$ cat src/rtl/jtdd2_dwnld_pkg.sv
// Shared download constants: region map, SDRAM bases, byte-lane masks and queue entry layout.
package jtdd2_dwnld_pkg;

  localparam int unsigned ADDR_W  = 22;
  localparam int unsigned DATA_W  = 8;
  localparam int unsigned MASK_W  = 2;
  localparam int unsigned PROM_AW = 9;

  // ioctl byte-address region starts
  localparam logic [21:0] SCRZW_ADDR = 22'h090000;
  localparam logic [21:0] SCRXY_ADDR = 22'h0B0000;
  localparam logic [21:0] OBJWZ_ADDR = 22'h0D0000;
  localparam logic [21:0] OBJXY_ADDR = 22'h130000;
  localparam logic [21:0] PROM_ADDR  = 22'h190000;
  localparam logic [21:0] PROM_END   = 22'h190200;

  // SDRAM word bases for the interleaved graphics ROMs
  localparam logic [21:0] SCR_SDRAM = 22'h060000;
  localparam logic [21:0] OBJ_SDRAM = 22'h080000;

  // active-low byte enables
  localparam logic [1:0] MASK_LO   = 2'b10;
  localparam logic [1:0] MASK_HI   = 2'b01;
  localparam logic [1:0] MASK_NONE = 2'b11;

  typedef struct packed {
    logic [21:0] addr;
    logic [7:0]  data;
    logic [1:0]  mask;
  } prog_entry_t;

  localparam int unsigned ENTRY_W = $bits(prog_entry_t);

  typedef enum logic {
    ST_IDLE = 1'b0,
    ST_REQ  = 1'b1
  } wr_state_t;

endpackage

$ cat src/rtl/jtdd2_dwnld_fifo.sv
// Show-ahead synchronous FIFO holding decoded SDRAM writes; a push on full is
// accepted only when a pop happens on the same edge.
module jtdd2_dwnld_fifo #(
  parameter int unsigned AW = 2,
  parameter int unsigned DW = 32
) (
  input  logic          clk,
  input  logic          rst,
  input  logic          wr_en,
  input  logic [DW-1:0] wr_data,
  input  logic          rd_en,
  output logic [DW-1:0] rd_data_c,
  output logic          full_c,
  output logic          empty_c
);

  localparam int unsigned DEPTH = 1 << AW;

  logic [DW-1:0] mem [DEPTH];
  logic [AW:0]   wr_ptr;
  logic [AW:0]   rd_ptr;
  logic          do_wr;
  logic          do_rd;

  assign empty_c   = (wr_ptr == rd_ptr);
  assign full_c    = (wr_ptr[AW] != rd_ptr[AW]) && (wr_ptr[AW-1:0] == rd_ptr[AW-1:0]);
  assign do_rd     = rd_en && !empty_c;
  assign do_wr     = wr_en && (!full_c || do_rd);
  assign rd_data_c = mem[rd_ptr[AW-1:0]];

  // storage array, no reset needed
  always_ff @(posedge clk) begin
    if (do_wr) mem[wr_ptr[AW-1:0]] <= wr_data;
  end

  // read/write pointers
  always_ff @(posedge clk) begin
    if (rst) begin
      wr_ptr <= '0;
      rd_ptr <= '0;
    end else begin
      if (do_wr) wr_ptr <= wr_ptr + (AW+1)'(1);
      if (do_rd) rd_ptr <= rd_ptr + (AW+1)'(1);
    end
  end

endmodule

$ cat src/rtl/jtdd2_dwnld.sv
// Double Dragon II download remapper: region decode, write queue, SDRAM
// handshake and PROM BRAM strobe.
module jtdd2_dwnld
  import jtdd2_dwnld_pkg::*;
#(
  parameter int unsigned FIFO_AW = 2
) (
  input  logic        clk,
  input  logic        rst,
  input  logic        downloading,
  input  logic [21:0] ioctl_addr,
  input  logic [7:0]  ioctl_data,
  input  logic        ioctl_wr,
  output logic [21:0] prog_addr,
  output logic [7:0]  prog_data,
  output logic [1:0]  prog_mask,
  output logic        prog_we,
  input  logic        prog_ack,
  output logic        prom_we,
  output logic [8:0]  prom_addr,
  output logic [7:0]  prom_data,
  output logic        dwnld_busy,
  output logic        overflow
);

  prog_entry_t dec;
  logic        dec_vld;
  logic        prom_hit;
  logic [16:0] off_zw, off_xy;
  logic [18:0] off_wz, off_oxy;
  logic [8:0]  off_prom;

  logic [ENTRY_W-1:0] fifo_rd_data_c;
  prog_entry_t        head;
  logic               fifo_full_c, fifo_empty_c, fifo_pop;

  wr_state_t   state, state_nxt;
  logic        prog_we_nxt;
  logic [21:0] prog_addr_nxt;
  logic [7:0]  prog_data_nxt;
  logic [1:0]  prog_mask_nxt;
  logic        dl_q;

  // offsets only need as many bits as the region, so subtract on the low bits
  assign off_zw   = ioctl_addr[16:0] - SCRZW_ADDR[16:0];
  assign off_xy   = ioctl_addr[16:0] - SCRXY_ADDR[16:0];
  assign off_wz   = ioctl_addr[18:0] - OBJWZ_ADDR[18:0];
  assign off_oxy  = ioctl_addr[18:0] - OBJXY_ADDR[18:0];
  assign off_prom = ioctl_addr[8:0]  - PROM_ADDR[8:0];

  // region decode of the incoming byte
  always_comb begin
    dec      = '0;
    dec.data = ioctl_data;
    dec.mask = MASK_NONE;
    dec_vld  = 1'b0;
    prom_hit = 1'b0;
    if (ioctl_addr < SCRZW_ADDR) begin
      dec.addr = {1'b0, ioctl_addr[21:1]};
      dec.mask = ioctl_addr[0] ? MASK_HI : MASK_LO;
      dec_vld  = ioctl_wr;
    end else if (ioctl_addr < SCRXY_ADDR) begin
      dec.addr = SCR_SDRAM + {5'd0, off_zw};
      dec.mask = MASK_LO;
      dec_vld  = ioctl_wr;
    end else if (ioctl_addr < OBJWZ_ADDR) begin
      dec.addr = SCR_SDRAM + {5'd0, off_xy};
      dec.mask = MASK_HI;
      dec_vld  = ioctl_wr;
    end else if (ioctl_addr < OBJXY_ADDR) begin
      dec.addr = OBJ_SDRAM + {3'd0, off_wz};
      dec.mask = MASK_LO;
      dec_vld  = ioctl_wr;
    end else if (ioctl_addr < PROM_ADDR) begin
      dec.addr = OBJ_SDRAM + {3'd0, off_oxy};
      dec.mask = MASK_HI;
      dec_vld  = ioctl_wr;
    end else if (ioctl_addr < PROM_END) begin
      prom_hit = ioctl_wr;
    end
  end

  // PROM bytes bypass the queue and strobe the BRAM for one cycle
  always_ff @(posedge clk) begin
    if (rst) begin
      prom_we   <= 1'b0;
      prom_addr <= '0;
      prom_data <= '0;
    end else begin
      prom_we <= prom_hit;
      if (prom_hit) begin
        prom_addr <= off_prom;
        prom_data <= ioctl_data;
      end
    end
  end

  jtdd2_dwnld_fifo #(
    .AW (FIFO_AW),
    .DW (ENTRY_W)
  ) u_fifo (
    .clk       (clk),
    .rst       (rst),
    .wr_en     (dec_vld),
    .wr_data   (dec),
    .rd_en     (fifo_pop),
    .rd_data_c (fifo_rd_data_c),
    .full_c    (fifo_full_c),
    .empty_c   (fifo_empty_c)
  );

  assign head = prog_entry_t'(fifo_rd_data_c);

  // sticky overflow, cleared when a new download starts
  always_ff @(posedge clk) begin
    if (rst) begin
      dl_q     <= 1'b0;
      overflow <= 1'b0;
    end else begin
      dl_q <= downloading;
      if (downloading && !dl_q)                        overflow <= 1'b0;
      else if (dec_vld && fifo_full_c && !fifo_pop)    overflow <= 1'b1;
    end
  end

  // write FSM state and registered SDRAM request
  always_ff @(posedge clk) begin
    if (rst) begin
      state     <= ST_IDLE;
      prog_we   <= 1'b0;
      prog_addr <= '0;
      prog_data <= '0;
      prog_mask <= MASK_NONE;
    end else begin
      state     <= state_nxt;
      prog_we   <= prog_we_nxt;
      prog_addr <= prog_addr_nxt;
      prog_data <= prog_data_nxt;
      prog_mask <= prog_mask_nxt;
    end
  end

  // next state: load from queue head in IDLE, hold request until ack
  always_comb begin
    state_nxt     = state;
    prog_we_nxt   = prog_we;
    prog_addr_nxt = prog_addr;
    prog_data_nxt = prog_data;
    prog_mask_nxt = prog_mask;
    fifo_pop      = 1'b0;
    case (state)
      ST_IDLE: begin
        if (!fifo_empty_c) begin
          fifo_pop      = 1'b1;
          prog_addr_nxt = head.addr;
          prog_data_nxt = head.data;
          prog_mask_nxt = head.mask;
          prog_we_nxt   = 1'b1;
          state_nxt     = ST_REQ;
        end
      end
      ST_REQ: begin
        if (prog_ack) begin
          prog_we_nxt = 1'b0;
          state_nxt   = ST_IDLE;
        end
      end
      default: state_nxt = ST_IDLE;
    endcase
  end

  assign dwnld_busy = downloading | ~fifo_empty_c | prog_we;

endmodule

$ cat config.mk
export PLATFORM = ihp-sg13g2
export DESIGN_NAME = jtdd2_dwnld
export DESIGN_NICKNAME = d
export VERILOG_FILES = /design/src/rtl/jtdd2_dwnld_pkg.sv /design/src/rtl/jtdd2_dwnld_fifo.sv /design/src/rtl/jtdd2_dwnld.sv
export SDC_FILE = /design/constraint.sdc
export NUM_CORES = 1
export LEC_CHECK = 0
export ABC_AREA = 1
export BUFFER_PORTS_ARGS = -buffer_cell sg13g2_buf_4
export CAP_MARGIN = 10
export CORE_ASPECT_RATIO = 0.9
export CORE_MARGIN = 18
export CORE_UTILIZATION = 50
export DETAILED_ROUTE_END_ITERATION = 16
export PLACE_DENSITY = 0.71
export REMOVE_ABC_BUFFERS = 1
export SYNTH_ARGS = -nofsm -noshare
export SYNTH_HDL_FRONTEND = slang
export SYNTH_SLANG_ARGS = --single-unit
$ cat constraint.sdc
create_clock -name clk -period 3.2 [get_ports clk]
set_input_delay 0.32 -clock clk [delete_from_list [all_inputs] [get_ports clk]]
set_output_delay 0.32 -clock clk [all_outputs]
set_load 0.01 [all_outputs]
==> results list, run 1 <==
- Result of the run: finished, violations left
- Failing checks: fanout limit
- Number of clock sinks seen by CTS: 179
* Launching point of the worst reg2reg path: u_fifo.wr_ptr[0]
- Most common cell in the netlist: nand2_1
- The analysis attributes to net switching a power of ~1.6 mW.
- Vias in the first global route: 7315
- Buffers added to address setup during post-CTS repair amount to 0.
* Most used flip-flop cell after synthesis: dfrbpq_1
- In the finished design, the share of the clock period the worst path needs comes to a little under three fifths.
- Data arrival time of the worst path: 2.04 ns
- Max-fanout violation count: 1
- Of all nets on the critical path, the largest fanout is 8.
* Sw Share: 21.80%
- Cell taking the most area after synthesis: dfrbpq_1
* Time the worst path needs with I/O delays and setup: 1.790 ns
* Capture instance of the worst register-to-register path: prog_addr[3]
- Setup repair after global routing left no endpoint under its margin.
* Endpoint type of the worst setup path: register
* Die Span X: 221.1 um
- The initial antenna violation count came to 0.
- Buffers placed on the I/O ports in this run total 86.
- For the final database, setup skew stands at 0.01694 ns.
* Final-report max-slew violation count: 0
* Count of boundary I/O pins: a little under 90
* Maximum vdd ir drop: 8.122 mV
- Derived from the worst setup path, the maximum achievable clock frequency is approximately 0.56 GHz.
* Worst path required time: 3.45 ns
* Initial core utilization: approximately 51%
* Setup Crit Path Kind: in2reg
- In this run the worst hold path is classified as in2reg.
* GPL Wtd Cong: around 0.47
- Top area cells in the synthesized netlist: dfrbpq_1, nand2_1, o21ai_1
- Measured against its own limit, the worst slew margin works out to 84.89%.
- In this run, flip-flops and latches consume 51.1% of the power.
- Using the TritonRoute via totals, the vias-per-cell ratio works out to 5.346.
- Final Hold Fails: 0
- After clock tree synthesis, the repair step resized 0 gates.
* Start point of the critical path: ioctl_addr[18]
- Mapped Area: 0.01541 mm2
- In the synthesized netlist, the cells that appear most often are nand2_1, dfrbpq_1, o21ai_1.
* Yosys cell types: 30
- Counting cells, the worst reg-to-reg path comes to 10.
* Total of max-cap violations: 0
- Critical path cell sequence: buf_4 > inv_1 > nand2_2 > a21oi_2 > nand2_2 > nor3_1 > buf_1 > buf_1 > buf_1 > nand2_1 > o21ai_1
* Power after layout: 7.141 mW
- Clock latency of the later-clocked register in the worst-skew pair: approximately 0.38 ns
* Number of standard cells after synthesis: approximately 1000
- Most repeated library cell on the critical path: buf_1
- Once detail routing completed, the nets flagged for antenna violations numbered 0.
- The HPWL after detailed placement is 23150 um.
* CTS Hold Buffers Added: 0
- Number of nets at the end of the flow: 1357
* Internal portion of total power: 5.583 mW
- After clock tree synthesis, the clock-pin slew on the worst setup and hold paths is roughly 0.03 ns.
* Setup slack of the worst register-to-register path: 1.41 ns
- Clock Power Share: 31.0%
* Total global routing track utilization: 9.292%
- H-tree level count: 5
- Final-report setup violation count: 0
- Total via count after detailed routing: 7126
* Chip height: 202.6 um
- Synth top area share: a little under three fifths
- STA classifies the critical path startpoint as a primary input.
- Counting instances, the worst hold path has a depth of 3.
- In this run the static leakage power is ~760 nW.
* Power per Cell Area: 364.5 mW/mm2
* Combinational share of power: 17.9%
- TritonCTS created 49 clock buffers.
- The detailed router finished its first iteration with 318 violations.
- The pre-antenna-repair detailed-routing pass consisted of 5 iterations.
* Hold_sp: ioctl_addr[6]
- Dividing the detail-routed wire length by the instance count gives between 20 and 25 um.
- Die area: 0.04478 mm2
* DRC violation count after routing: 0
* Cell type of the slowest stage on the worst timing path: nor3_1
- Ys Warns: 1
* Share of layout cells above drive strength 1: a little over a tenth
* Average size of a mapped cell: 15.58 um2
- Sequential share of the synthesized area: approximately 57%
- Compared with the post-synthesis result, the final layout area differs by 27.11%.
- Wire length after detailed routing: 30810 um
* Tap cell instance count: 0
* Number of buffers between clock root and the deepest sink: 3
* End point of the most critical hold path: prom_addr[6]
- Row Count: 43
* Root buffer cell: buf_8
- Finished Core Util: 65.22%
- Longest individual stage delay on the worst path: between 0.3 and 0.4 ns
- The first global-routing pass estimated 48640 um of wire.
- After synthesis the netlist holds a flip-flop and latch count of 179.
- The region available for standard cell placement spans 0.03004 mm2.
* Pin count of the biggest net entering global routing: 17
* Antenna diode instance count: 0
- At the pin with the least slew margin, the transition time is 0.3789 ns.
- Clock tree from TritonCTS: done
- Congestion Overflow GR: 0
## final cells by class
| type | count | area (um2) |
|---|---|---|
| Sequential cell | 179 | 8769 |
| Clock inverter | 13 | 70.76 |
| Clock buffer | 49 | 1504 |
| Timing Repair Buffer | 169 | 1854 |
| Inverter | 81 | 442.7 |
| Tie cell | 180 | 1306 |
| Multi-Input combinational cell | 662 | 5643 |
| Fill cell | 1548 | 10450 |
## stage by stage
step / instances / worst slack (ns) / hold WS [ns] / instance area [um2] / TNS, ns
2_1_floorplan: 1102 / -0.03535 / 0.2692 / 16160 / -0.9364
5_1_grt: 1333 / 1.264 / 0.06873 / 19590 / 0
3_5_place_dp: 1271 / 1.050 / 0.2805 / 18020 / 0
4_1_cts: 1333 / 1.439 / 0.09034 / 19590 / 0
3_3_place_gp: 1271 / 1.111 / 0.2787 / 18020 / 0
6_report: 1333 / 1.410 / 0.1192 / 19590 / 0
## worst max-delay path by stage
stage / endpoint / slack (ns) / depth (start not counted)
after global placement: u_fifo.mem[1][15] / 1.11 / 11
after global routing: u_fifo.mem[1][9] / 1.26 / 11
final: u_fifo.mem[1][9] / 1.41 / 11
after CTS: prog_addr[3] / 1.44 / 10
after detailed placement: u_fifo.mem[1][9] / 1.05 / 11
after floorplan: u_fifo.mem[1][27] / -0.04 / 7
## power by group through the flow
stage | logic, mW | clock network [mW] | registers [mW]
floorplan | 0.742 | 0 | 3.70
global placement | 1.26 | 0 | 3.67
detailed placement | 1.28 | 0 | 3.67
CTS | 1.29 | 2.23 | 3.65
global route | 1.44 | 2.33 | 3.68
finish | 1.28 | 2.21 | 3.65
## state kept, by name (all words and copies together), names as in the netlist
register,flops
prom_addr,9
prom_data,8
u_fifo.rd_ptr,3
prog_mask,2
overflow,1
dl_q,1
u_fifo.wr_ptr,3
prom_we,1
prog_data,8
u_fifo.mem,120
prog_we,1
state,1
prog_addr,21
## metal layers
layer   global-route usage, %  wire, um  vias to the layer above
Metal5                      0         9                        -
Metal2                  22.91     16270                     3119
Metal1                      -         -                     3857
Metal3                  14.92     13520                      148
Metal4                0.09620      1011                        2
## worst max-delay path: cells and delay by family
kind	cells	cell delay, ns
AO/OA/AOI/OAI	2	0.22
buffers and inverters	5	0.79
AND/OR/NAND/NOR	4	0.70
## logic make-up after synthesis
group	after synthesis	synth area share (%)
AOI/OAI and AO/OA	224	14.30
xor gates and xnor gates	7	0.6593
buffers and inverters	146	6.393
DFF	179	56.90
other	2	0.09418
and+or+nand+nor	431	21.65
## cells in the final DEF, fill, tap and decap left out, drive strengths merged, types with 5 or more instances in the layout
cell    count
o21ai     117
nand2     313
nor3        6
xnor2       6
buf       218
nor2       42
nor2b      30
tiehi     179
dfrbpq    179
a221oi     30
inv        94
nand2b      5
a21oi      76
nand3      20
Note: power is estimated with default switching activity, not from simulation.
==> run 2, diff against run 1 <==
PLACE_DENSITY = 0.74   (was 0.71)
clock period = 1.6 ns   (was 3.2 ns; I/O delays follow)
==> results list, run 2 (synthesis gave the netlist of run 1 again) <==
* Floorplan Core Area: 0.03004 mm2 (unchanged)
- Min-Delay Path Depth: 3 (unchanged)
* Endpoint type of the worst setup path: register
- The critical path arrival was 1.70 ns (-0.34 ns).
- Worst clock skew: 0.009798 ns (-0.007142 ns)
- Metal3 Track Usage GR: 15.15% (+0.23 points)
- Setup slack of the worst register-to-register path: 0.15 ns (-1.26 ns)
* Actual slew at the worst max-slew pin: 0.4248 ns (+0.04588 ns)
- Number of buffers created by CTS: 49 (unchanged)
- The via-per-instance ratio came to 5.323 (-0.43%).
* Critical path cell sequence: buf_1 > nor2_1 > buf_1 > a221oi_1 > nand2_1 > nor2b_1
* WL/cell: 22.57 um (-2.4%)
- The number of buffer and inverter instances along the worst setup path is 2 (-3).
* Final WS setup: 0.1515 ns (-1.258 ns)
- The library cell used most frequently in the layout, excluding fill and tap cells, is nand2_1.
* Clock latency of the later-clocked register in the worst-skew pair: 0.37 ns (about the same)
- Die area: 0.04478 mm2 (unchanged)
- The starting utilization of the core area was 51.31% (unchanged).
- Clock tree from TritonCTS: done
* Setup TNS: 0 ns (unchanged)
- The worst hold path terminates at prog_we.
- The via count of the first global-routing pass was 7632 (+4.3%).
* Count of boundary I/O pins: 88 (unchanged)
- Launching point of the worst reg2reg path: u_fifo.rd_ptr[0]
- Final Hold Fails: 0 (unchanged)
- Pleak: 746.7 nW (-2.2%)
- The number of slew-limit violations in the final report is 0 (unchanged).
- The number of rows created at floorplan came to 43 (unchanged).
- The share of cells above drive strength 1 came to 11.95% (+1.0 points).
- Final standard cell count with taps included and fillers excluded: 1372 (+2.9%)
- The maximum number of pins on one net before global-route repair was 17 (unchanged).
- The detailed router's first-iteration violation count came to 375 (+18%).
- In this run the most critical hold path is launched from prog_ack.
- Commonest cells after routing, fill and taps aside: nand2_1, dfrbpq_1, tiehi
- The routed wire length is 30960 um (+0.48%).
- The power per cell area is 713.6 mW/mm2 (+96%).
- Antenna violations before repair: 0 (unchanged)
* Failing checks: fanout limit
- Root buffer cell: buf_8
* Number of nets still failing antenna checks after routing: 0 (unchanged)
- Number of clock sinks seen by CTS: 179 (unchanged)
* Logic depth of the worst register-to-register path: 6 (-4)
- Result of the run: finished, violations left
- The register clock-pin slew on the reported worst setup and hold paths came to 0.03 ns (about the same).
- Final worst hold slack: 0.02751 ns (-0.09171 ns)
* GR Layer Usage Metal2: 22.58% (-0.33 points)
* Number of nets at the end of the flow: 1396 (+2.9%)
- Among the stages of the critical path, the cell type that occurs most often is buf_1.
- The maximum clock insertion buffer count is 3 (unchanged).
- Die Span X: 221.1 um (unchanged)
- Broken down by cell family, the worst path's largest delay share belongs to simple AND/OR/NAND/NOR gates.
- Static timing analysis puts the maximum clock frequency at 0.6904 GHz.
- The total design power was 14.39 mW (+100%).
* Port-buffer cells: 86 (unchanged)
- The delay of the slowest critical-path stage came to 0.37 ns (+0.02 ns).
- The global routing usage on Metal4 is 0.06734% (-0.029 points).
- DP HPWL: 23370 um (+0.92%)
* Max-fanout violation count: 1 (unchanged)
* GPL Wtd Cong: 0.4709 (+0.19%)
* Nature of the critical path startpoint: register
- The worst path required time was 1.85 ns (-1.60 ns).
- The remaining global-route overflow was 0 (unchanged).
- DRC violation count after routing: 0 (unchanged)
* Type of the worst min-delay path: in2reg
- Antenna diode instance count: 0 (unchanged)
- The maximum fanout along the worst path came to 8 (unchanged).
- The layer flagged by global routing as most heavily used is Metal2.
- The largest individual stage delay along the critical path comes from the cell nor2_1.
* Layout area overhead: 30.86%
- Final-report setup violation count: 0 (unchanged)
* Max transition margin: 83.06% (-1.8 points)
- Time the worst path needs with I/O delays and setup: 1.449 ns
- Max FFs per register: 120 (unchanged)
- Total of max-cap violations: 0 (unchanged)
- Setup repair after global routing missed its margin: false
- Tap cell instance count: 0 (unchanged)
- The worst setup slack before clock tree synthesis came to 0.08820 ns (-0.9620 ns).
- Wire length of the first global-routing pass: 49260 um (+1.3%)
- Total global routing track utilization: 9.277% (-0.015 points)
* Capture instance of the worst register-to-register path: prog_data[1]
- The number of H-tree levels came to 5 (unchanged).
- The die span in y is 202.6 um (unchanged).
* DP Cell Count: 1291 (+1.6%)
* Total via count after detailed routing: 7303 (+2.5%)
- First-pass iteration count of the detailed router: 5 (unchanged)
- The critical path is of the reg2reg type.
- Maximum vdd ir drop: 36.88 mV (+350%)
* Crit share post-route: between 90% and 100%
run 2: changes by cell type in the layout (fill, tap and decap cells not counted), sizes merged:
cell	before	now
dlygate4sd3	0	19
buf	218	238
run 2: layout make-up:
class	instances	area (um2)
timing repair buffer	208	2431
multi-input combinational	662	5643
inverter	81	442.7
tie	180	1306
clock inverter	13	70.76
fill	1484	9870
clock buffer	49	1504
sequential	179	8769
run 2: timing repair:
action | 4_1_cts | 5_1_grt
gates resized for setup | 0 | 0
setup buffers | 0 | 0
hold buffers | 19 | 0
endpoints found under the hold margin | 43 | 0
run 2: worst max path at each step:
stage                     slack (ns)  cells past startpoint           endpoint              from
after global routing            0.03                      6       prog_data[2]  u_fifo.rd_ptr[0]
after floorplan                -1.64                      7  u_fifo.mem[1][27]  u_fifo.rd_ptr[0]
after CTS                       0.17                      6       prog_addr[3]  u_fifo.rd_ptr[0]
final                           0.15                      6       prog_data[1]  u_fifo.rd_ptr[0]
after global placement          0.13                     10  u_fifo.mem[0][27]    ioctl_addr[18]
after detailed placement        0.09                     10  u_fifo.mem[0][27]    ioctl_addr[18]
run 2: where the power goes:
part | total (mW) | switching (mW) | internal [mW]
sequential | 7.30 | 0.246 | 7.05
combinational | 2.65 | 1.44 | 1.21
clock | 4.44 | 1.45 | 2.99
run 2: per-layer routing:
layer | routed length, um | vias up | share of wire (%)
Metal1 | - | 3932 | -
Metal2 | 16490 | 3222 | 53
Metal3 | 13610 | 149 | 44
Metal4 | 867 | 0 | 2.8
Metal5 | 0 | - | 0
run 2: worst register-to-register path, delay by kind of cell (launching register included):
kind | cells | stage delay (ns)
simple gates | 3 | 0.52
buf+inv | 2 | 0.45
flops | 1 | 0.23
compound gates | 1 | 0.13
run 2: stage by stage:
step | util (%) | instance area (um2)
after floorplan | - | 16160
after global placement | 60.86 | 18280
after detailed placement | 60.86 | 18280
after CTS | 67.14 | 20170
after global routing | 67.14 | 20170
final | 67.14 | 20170
==> run 3, diff against run 2 <==
PLACE_DENSITY = 0.83   (was 0.74)
==> results list, run 3 (synthesis gave the netlist of run 1 again) <==
* Final Hold Fails: 0 (unchanged)
- The delay of the slowest critical-path stage is 0.26 ns (-0.11 ns).
- The net load switching power came to 3.201 mW (+1.9%).
- The number of buffer and inverter instances along the worst setup path is 2 (unchanged).
- The maximum clock insertion buffer count was 3 (unchanged).
- Sw Share: 22.08% (+0.27 points)
- The area of all sequential standard cells was 0.008769 mm2 (unchanged).
- The total global routing track utilization came to 9.604% (+0.33 points).
- The routed wire length came to 31690 um (+2.3%).
* Worst path required time: 1.85 ns (about the same)
* Max FFs per register: 120 (unchanged)
- Layout area overhead: 30.55%
* Tap cell instance count: 0 (unchanged)
- The total of cells resized after clock tree synthesis was 0 (unchanged).
- Total of max-cap violations: 0 (unchanged)
- Most frequent standard cell in the layout excluding fill and tap cells: nand2_1
- The number of nets in the layout is 1394 (-0.14%).
- Time the worst path needs with I/O delays and setup: 1.430 ns (-0.01849 ns)
- The wire length on Metal2 is 17220 um (+4.5%).
* Fill cell instance count of the final layout: 1439 (-3.0%)
- Floorplan Core Area: 0.03004 mm2 (unchanged)
* Number of vias per cell: 5.422 (+1.9%)
- Port-buffer cells: 86 (unchanged)
- Vias in the first global route: 7694 (+0.81%)
* Multi-input gate area: 0.005643 mm2 (unchanged)
* DRC violation count after routing: 0 (unchanged)
- Dominant delay contributor by cell family on the critical path: simple AND/OR/NAND/NOR gates
* Iteration-0 DRC Markers: 476 (+27%)
- Die area: 0.04478 mm2 (unchanged)
- The least setup slack across all paths after layout came to 0.1700 ns (+0.01849 ns).
- The transition time of the tightest slew-check pin was 0.4013 ns (-0.02350 ns).
* Metal3 Routed Length: 13070 um (-3.9%)
- The share of power burned in registers came to 50.5% (-0.2 points).
- Antenna violations before repair: 0 (unchanged)
- Clock Power Share: 30.7% (-0.2 points)
- Setup Crit Path Kind: reg2reg
- STA classifies the critical path endpoint as a register.
- Congestion Overflow GR: 0 (unchanged)
- Number of buffers created by CTS: 49 (unchanged)
- The clock sink count came to 179 (unchanged).
- The insertion delay of the later-clocked pin in the worst-skew pair was 0.37 ns (about the same).
- The maximum fanout along the worst path is 8 (unchanged).
- The register clock-pin slew on the reported worst setup and hold paths is 0.03 ns (about the same).
- Most repeated library cell on the critical path: nand2_1
* GPL Wtd Cong: 0.4737 (+0.59%)
- Metal4 wire length: 1326 um (+53%)
- WL/cell: 23.13 um (+2.5%)
* Max-fanout violation count: 1 (unchanged)
- Critical path cell sequence: xnor2_1 > nand2_1 > nor2_2 > nor3_1 > nand2_1 > buf_2 > buf_2 > nand2_1 > nand2_1
- Maximum vdd ir drop: 9.992 mV (-73%)
- Final-report setup violation count: 0 (unchanged)
- The largest individual stage delay along the critical path comes from the cell dfrbpq_1.
* Chip height: 202.6 um (unchanged)
* Timing-limited maximum frequency: 0.6993 GHz (+1.3%)
- Share of layout cells above drive strength 1: 12.34% (+0.38 points)
- The worst setup slack before clock tree synthesis came to 0.08915 ns (+0.0009545 ns).
- The number of slew-limit violations in the final report is 0 (unchanged).
- Failing checks: fanout limit
- Count of boundary I/O pins: 88 (unchanged)
- The count of buffers added by post-CTS timing repair for setup came to 0 (unchanged).
- Commonest cells after routing, fill and taps aside: nand2_1, dfrbpq_1, tiehi
- Setup repair after global routing left no endpoint under its margin.
* Combinational share of power: 18.8% (+0.4 points)
- The worst max-slew margin expressed relative to the limit is 84.00% (+0.94 points).
* Nature of the critical path startpoint: register
- The number of H-tree levels came to 5 (unchanged).
- The final clock period utilization by the worst path is 89.38% (-1.2 points).
- The diode insertion count for antenna repair was 0 (unchanged).
* Internal portion of total power: 11.29 mW (+0.37%)
* Total via count after detailed routing: 7428 (+1.7%)
* Power per Cell Area: 720.4 mW/mm2 (+0.95%)
- Data arrival time of the worst path: 1.68 ns (-0.02 ns)
- The end-of-flow core utilization came to 66.98% (-0.16 points).
* Wire length of the first global-routing pass: 51200 um (+3.9%)
- The count of hold buffers inserted by post-cts repair is 19 (unchanged).
* DP HPWL: 23780 um (+1.7%)
- The min-delay analysis places its worst path in the category in2reg.
* Pleak: 755.9 nW (+1.2%)
* Row Count: 43 (unchanged)
- Die Span X: 221.1 um (unchanged)
* Worst clock skew: 0.006986 ns (-0.002811 ns)
- Clock tree from TritonCTS: done
- The number of routed nets with antenna violations is 0 (unchanged).
* Root buffer cell: buf_8
* Result of the run: finished, violations left
- Pin count of the biggest net entering global routing: 17 (unchanged)
* Initial core utilization: 51.31% (unchanged)
* First-pass iteration count of the detailed router: 7 (+2)
[run 3: changes by cell type in the layout (fill, tap and decap cells not counted), sizes merged]
cell | before | now
buf | 238 | 236
[run 3: final cells by class]
type | instances | share of cell area, %
Inverter | 81 | 2.200
Multi-Input combinational cell | 662 | 28.05
Clock buffer | 49 | 7.476
Timing Repair Buffer | 206 | 11.85
Tie cell | 180 | 6.493
Sequential cell | 179 | 43.58
Clock inverter | 13 | 0.3517
[run 3: path summary, 6_finish.rpt]
| kind | startpoint | end | slack, ns | cells after the start |
|---|---|---|---|---|
| max | u_fifo.wr_ptr[1] | u_fifo.mem[2][17] | 0.17 | 9 |
| min | ioctl_addr[17] | prom_we | 0.02 | 4 |
| max reg2reg | u_fifo.wr_ptr[1] | u_fifo.mem[2][17] | 0.17 | 9 |
| min reg2reg | prog_addr[20] | prog_addr[20] | 0.29 | 1 |
[run 3: layer usage]
metal	part of all wire, %	vias to the layer above	track usage [%]
Metal4	4.2	4	0.2116
Metal3	41	205	14.85
Metal1	-	3919	-
Metal5	0.19	-	0
Metal2	54	3300	24.28
[run 3: per-stage QoR]
step / instance area [um2] / setup TNS (ns) / cells / power, mW / hold WS (ns)
5_1_grt: 20120 / 0 / 1370 / 15.08 / 0.01707
4_1_cts: 20120 / 0 / 1370 / 14.51 / 0.01028
3_3_place_gp: 18230 / 0 / 1289 / 9.928 / 0.2792
3_5_place_dp: 18230 / 0 / 1289 / 10.02 / 0.2801
6_report: 20120 / 0 / 1370 / 14.49 / 0.02292
2_1_floorplan: 16160 / -111.82 / 1102 / 8.883 / 0.2127
[run 3: worst reg2reg max path: stages, from the launching register on]
cell	delay (ns)
dfrbpq_1	0.26
xnor2_1	0.13
nand2_1	0.09
nor2_2	0.20
nor3_1	0.11
nand2_1	0.09
buf_2	0.16
buf_2	0.16
nand2_1	0.08
nand2_1	0.05
[run 3: power groups by stage]
stage / logic [mW] / registers, mW / clock network [mW]
2_1_floorplan: 1.48 / 7.40 / 0
3_3_place_gp: 2.58 / 7.35 / 0
3_5_place_dp: 2.65 / 7.37 / 0
4_1_cts: 2.71 / 7.32 / 4.47
5_1_grt: 3.04 / 7.38 / 4.67
6_report: 2.73 / 7.32 / 4.45
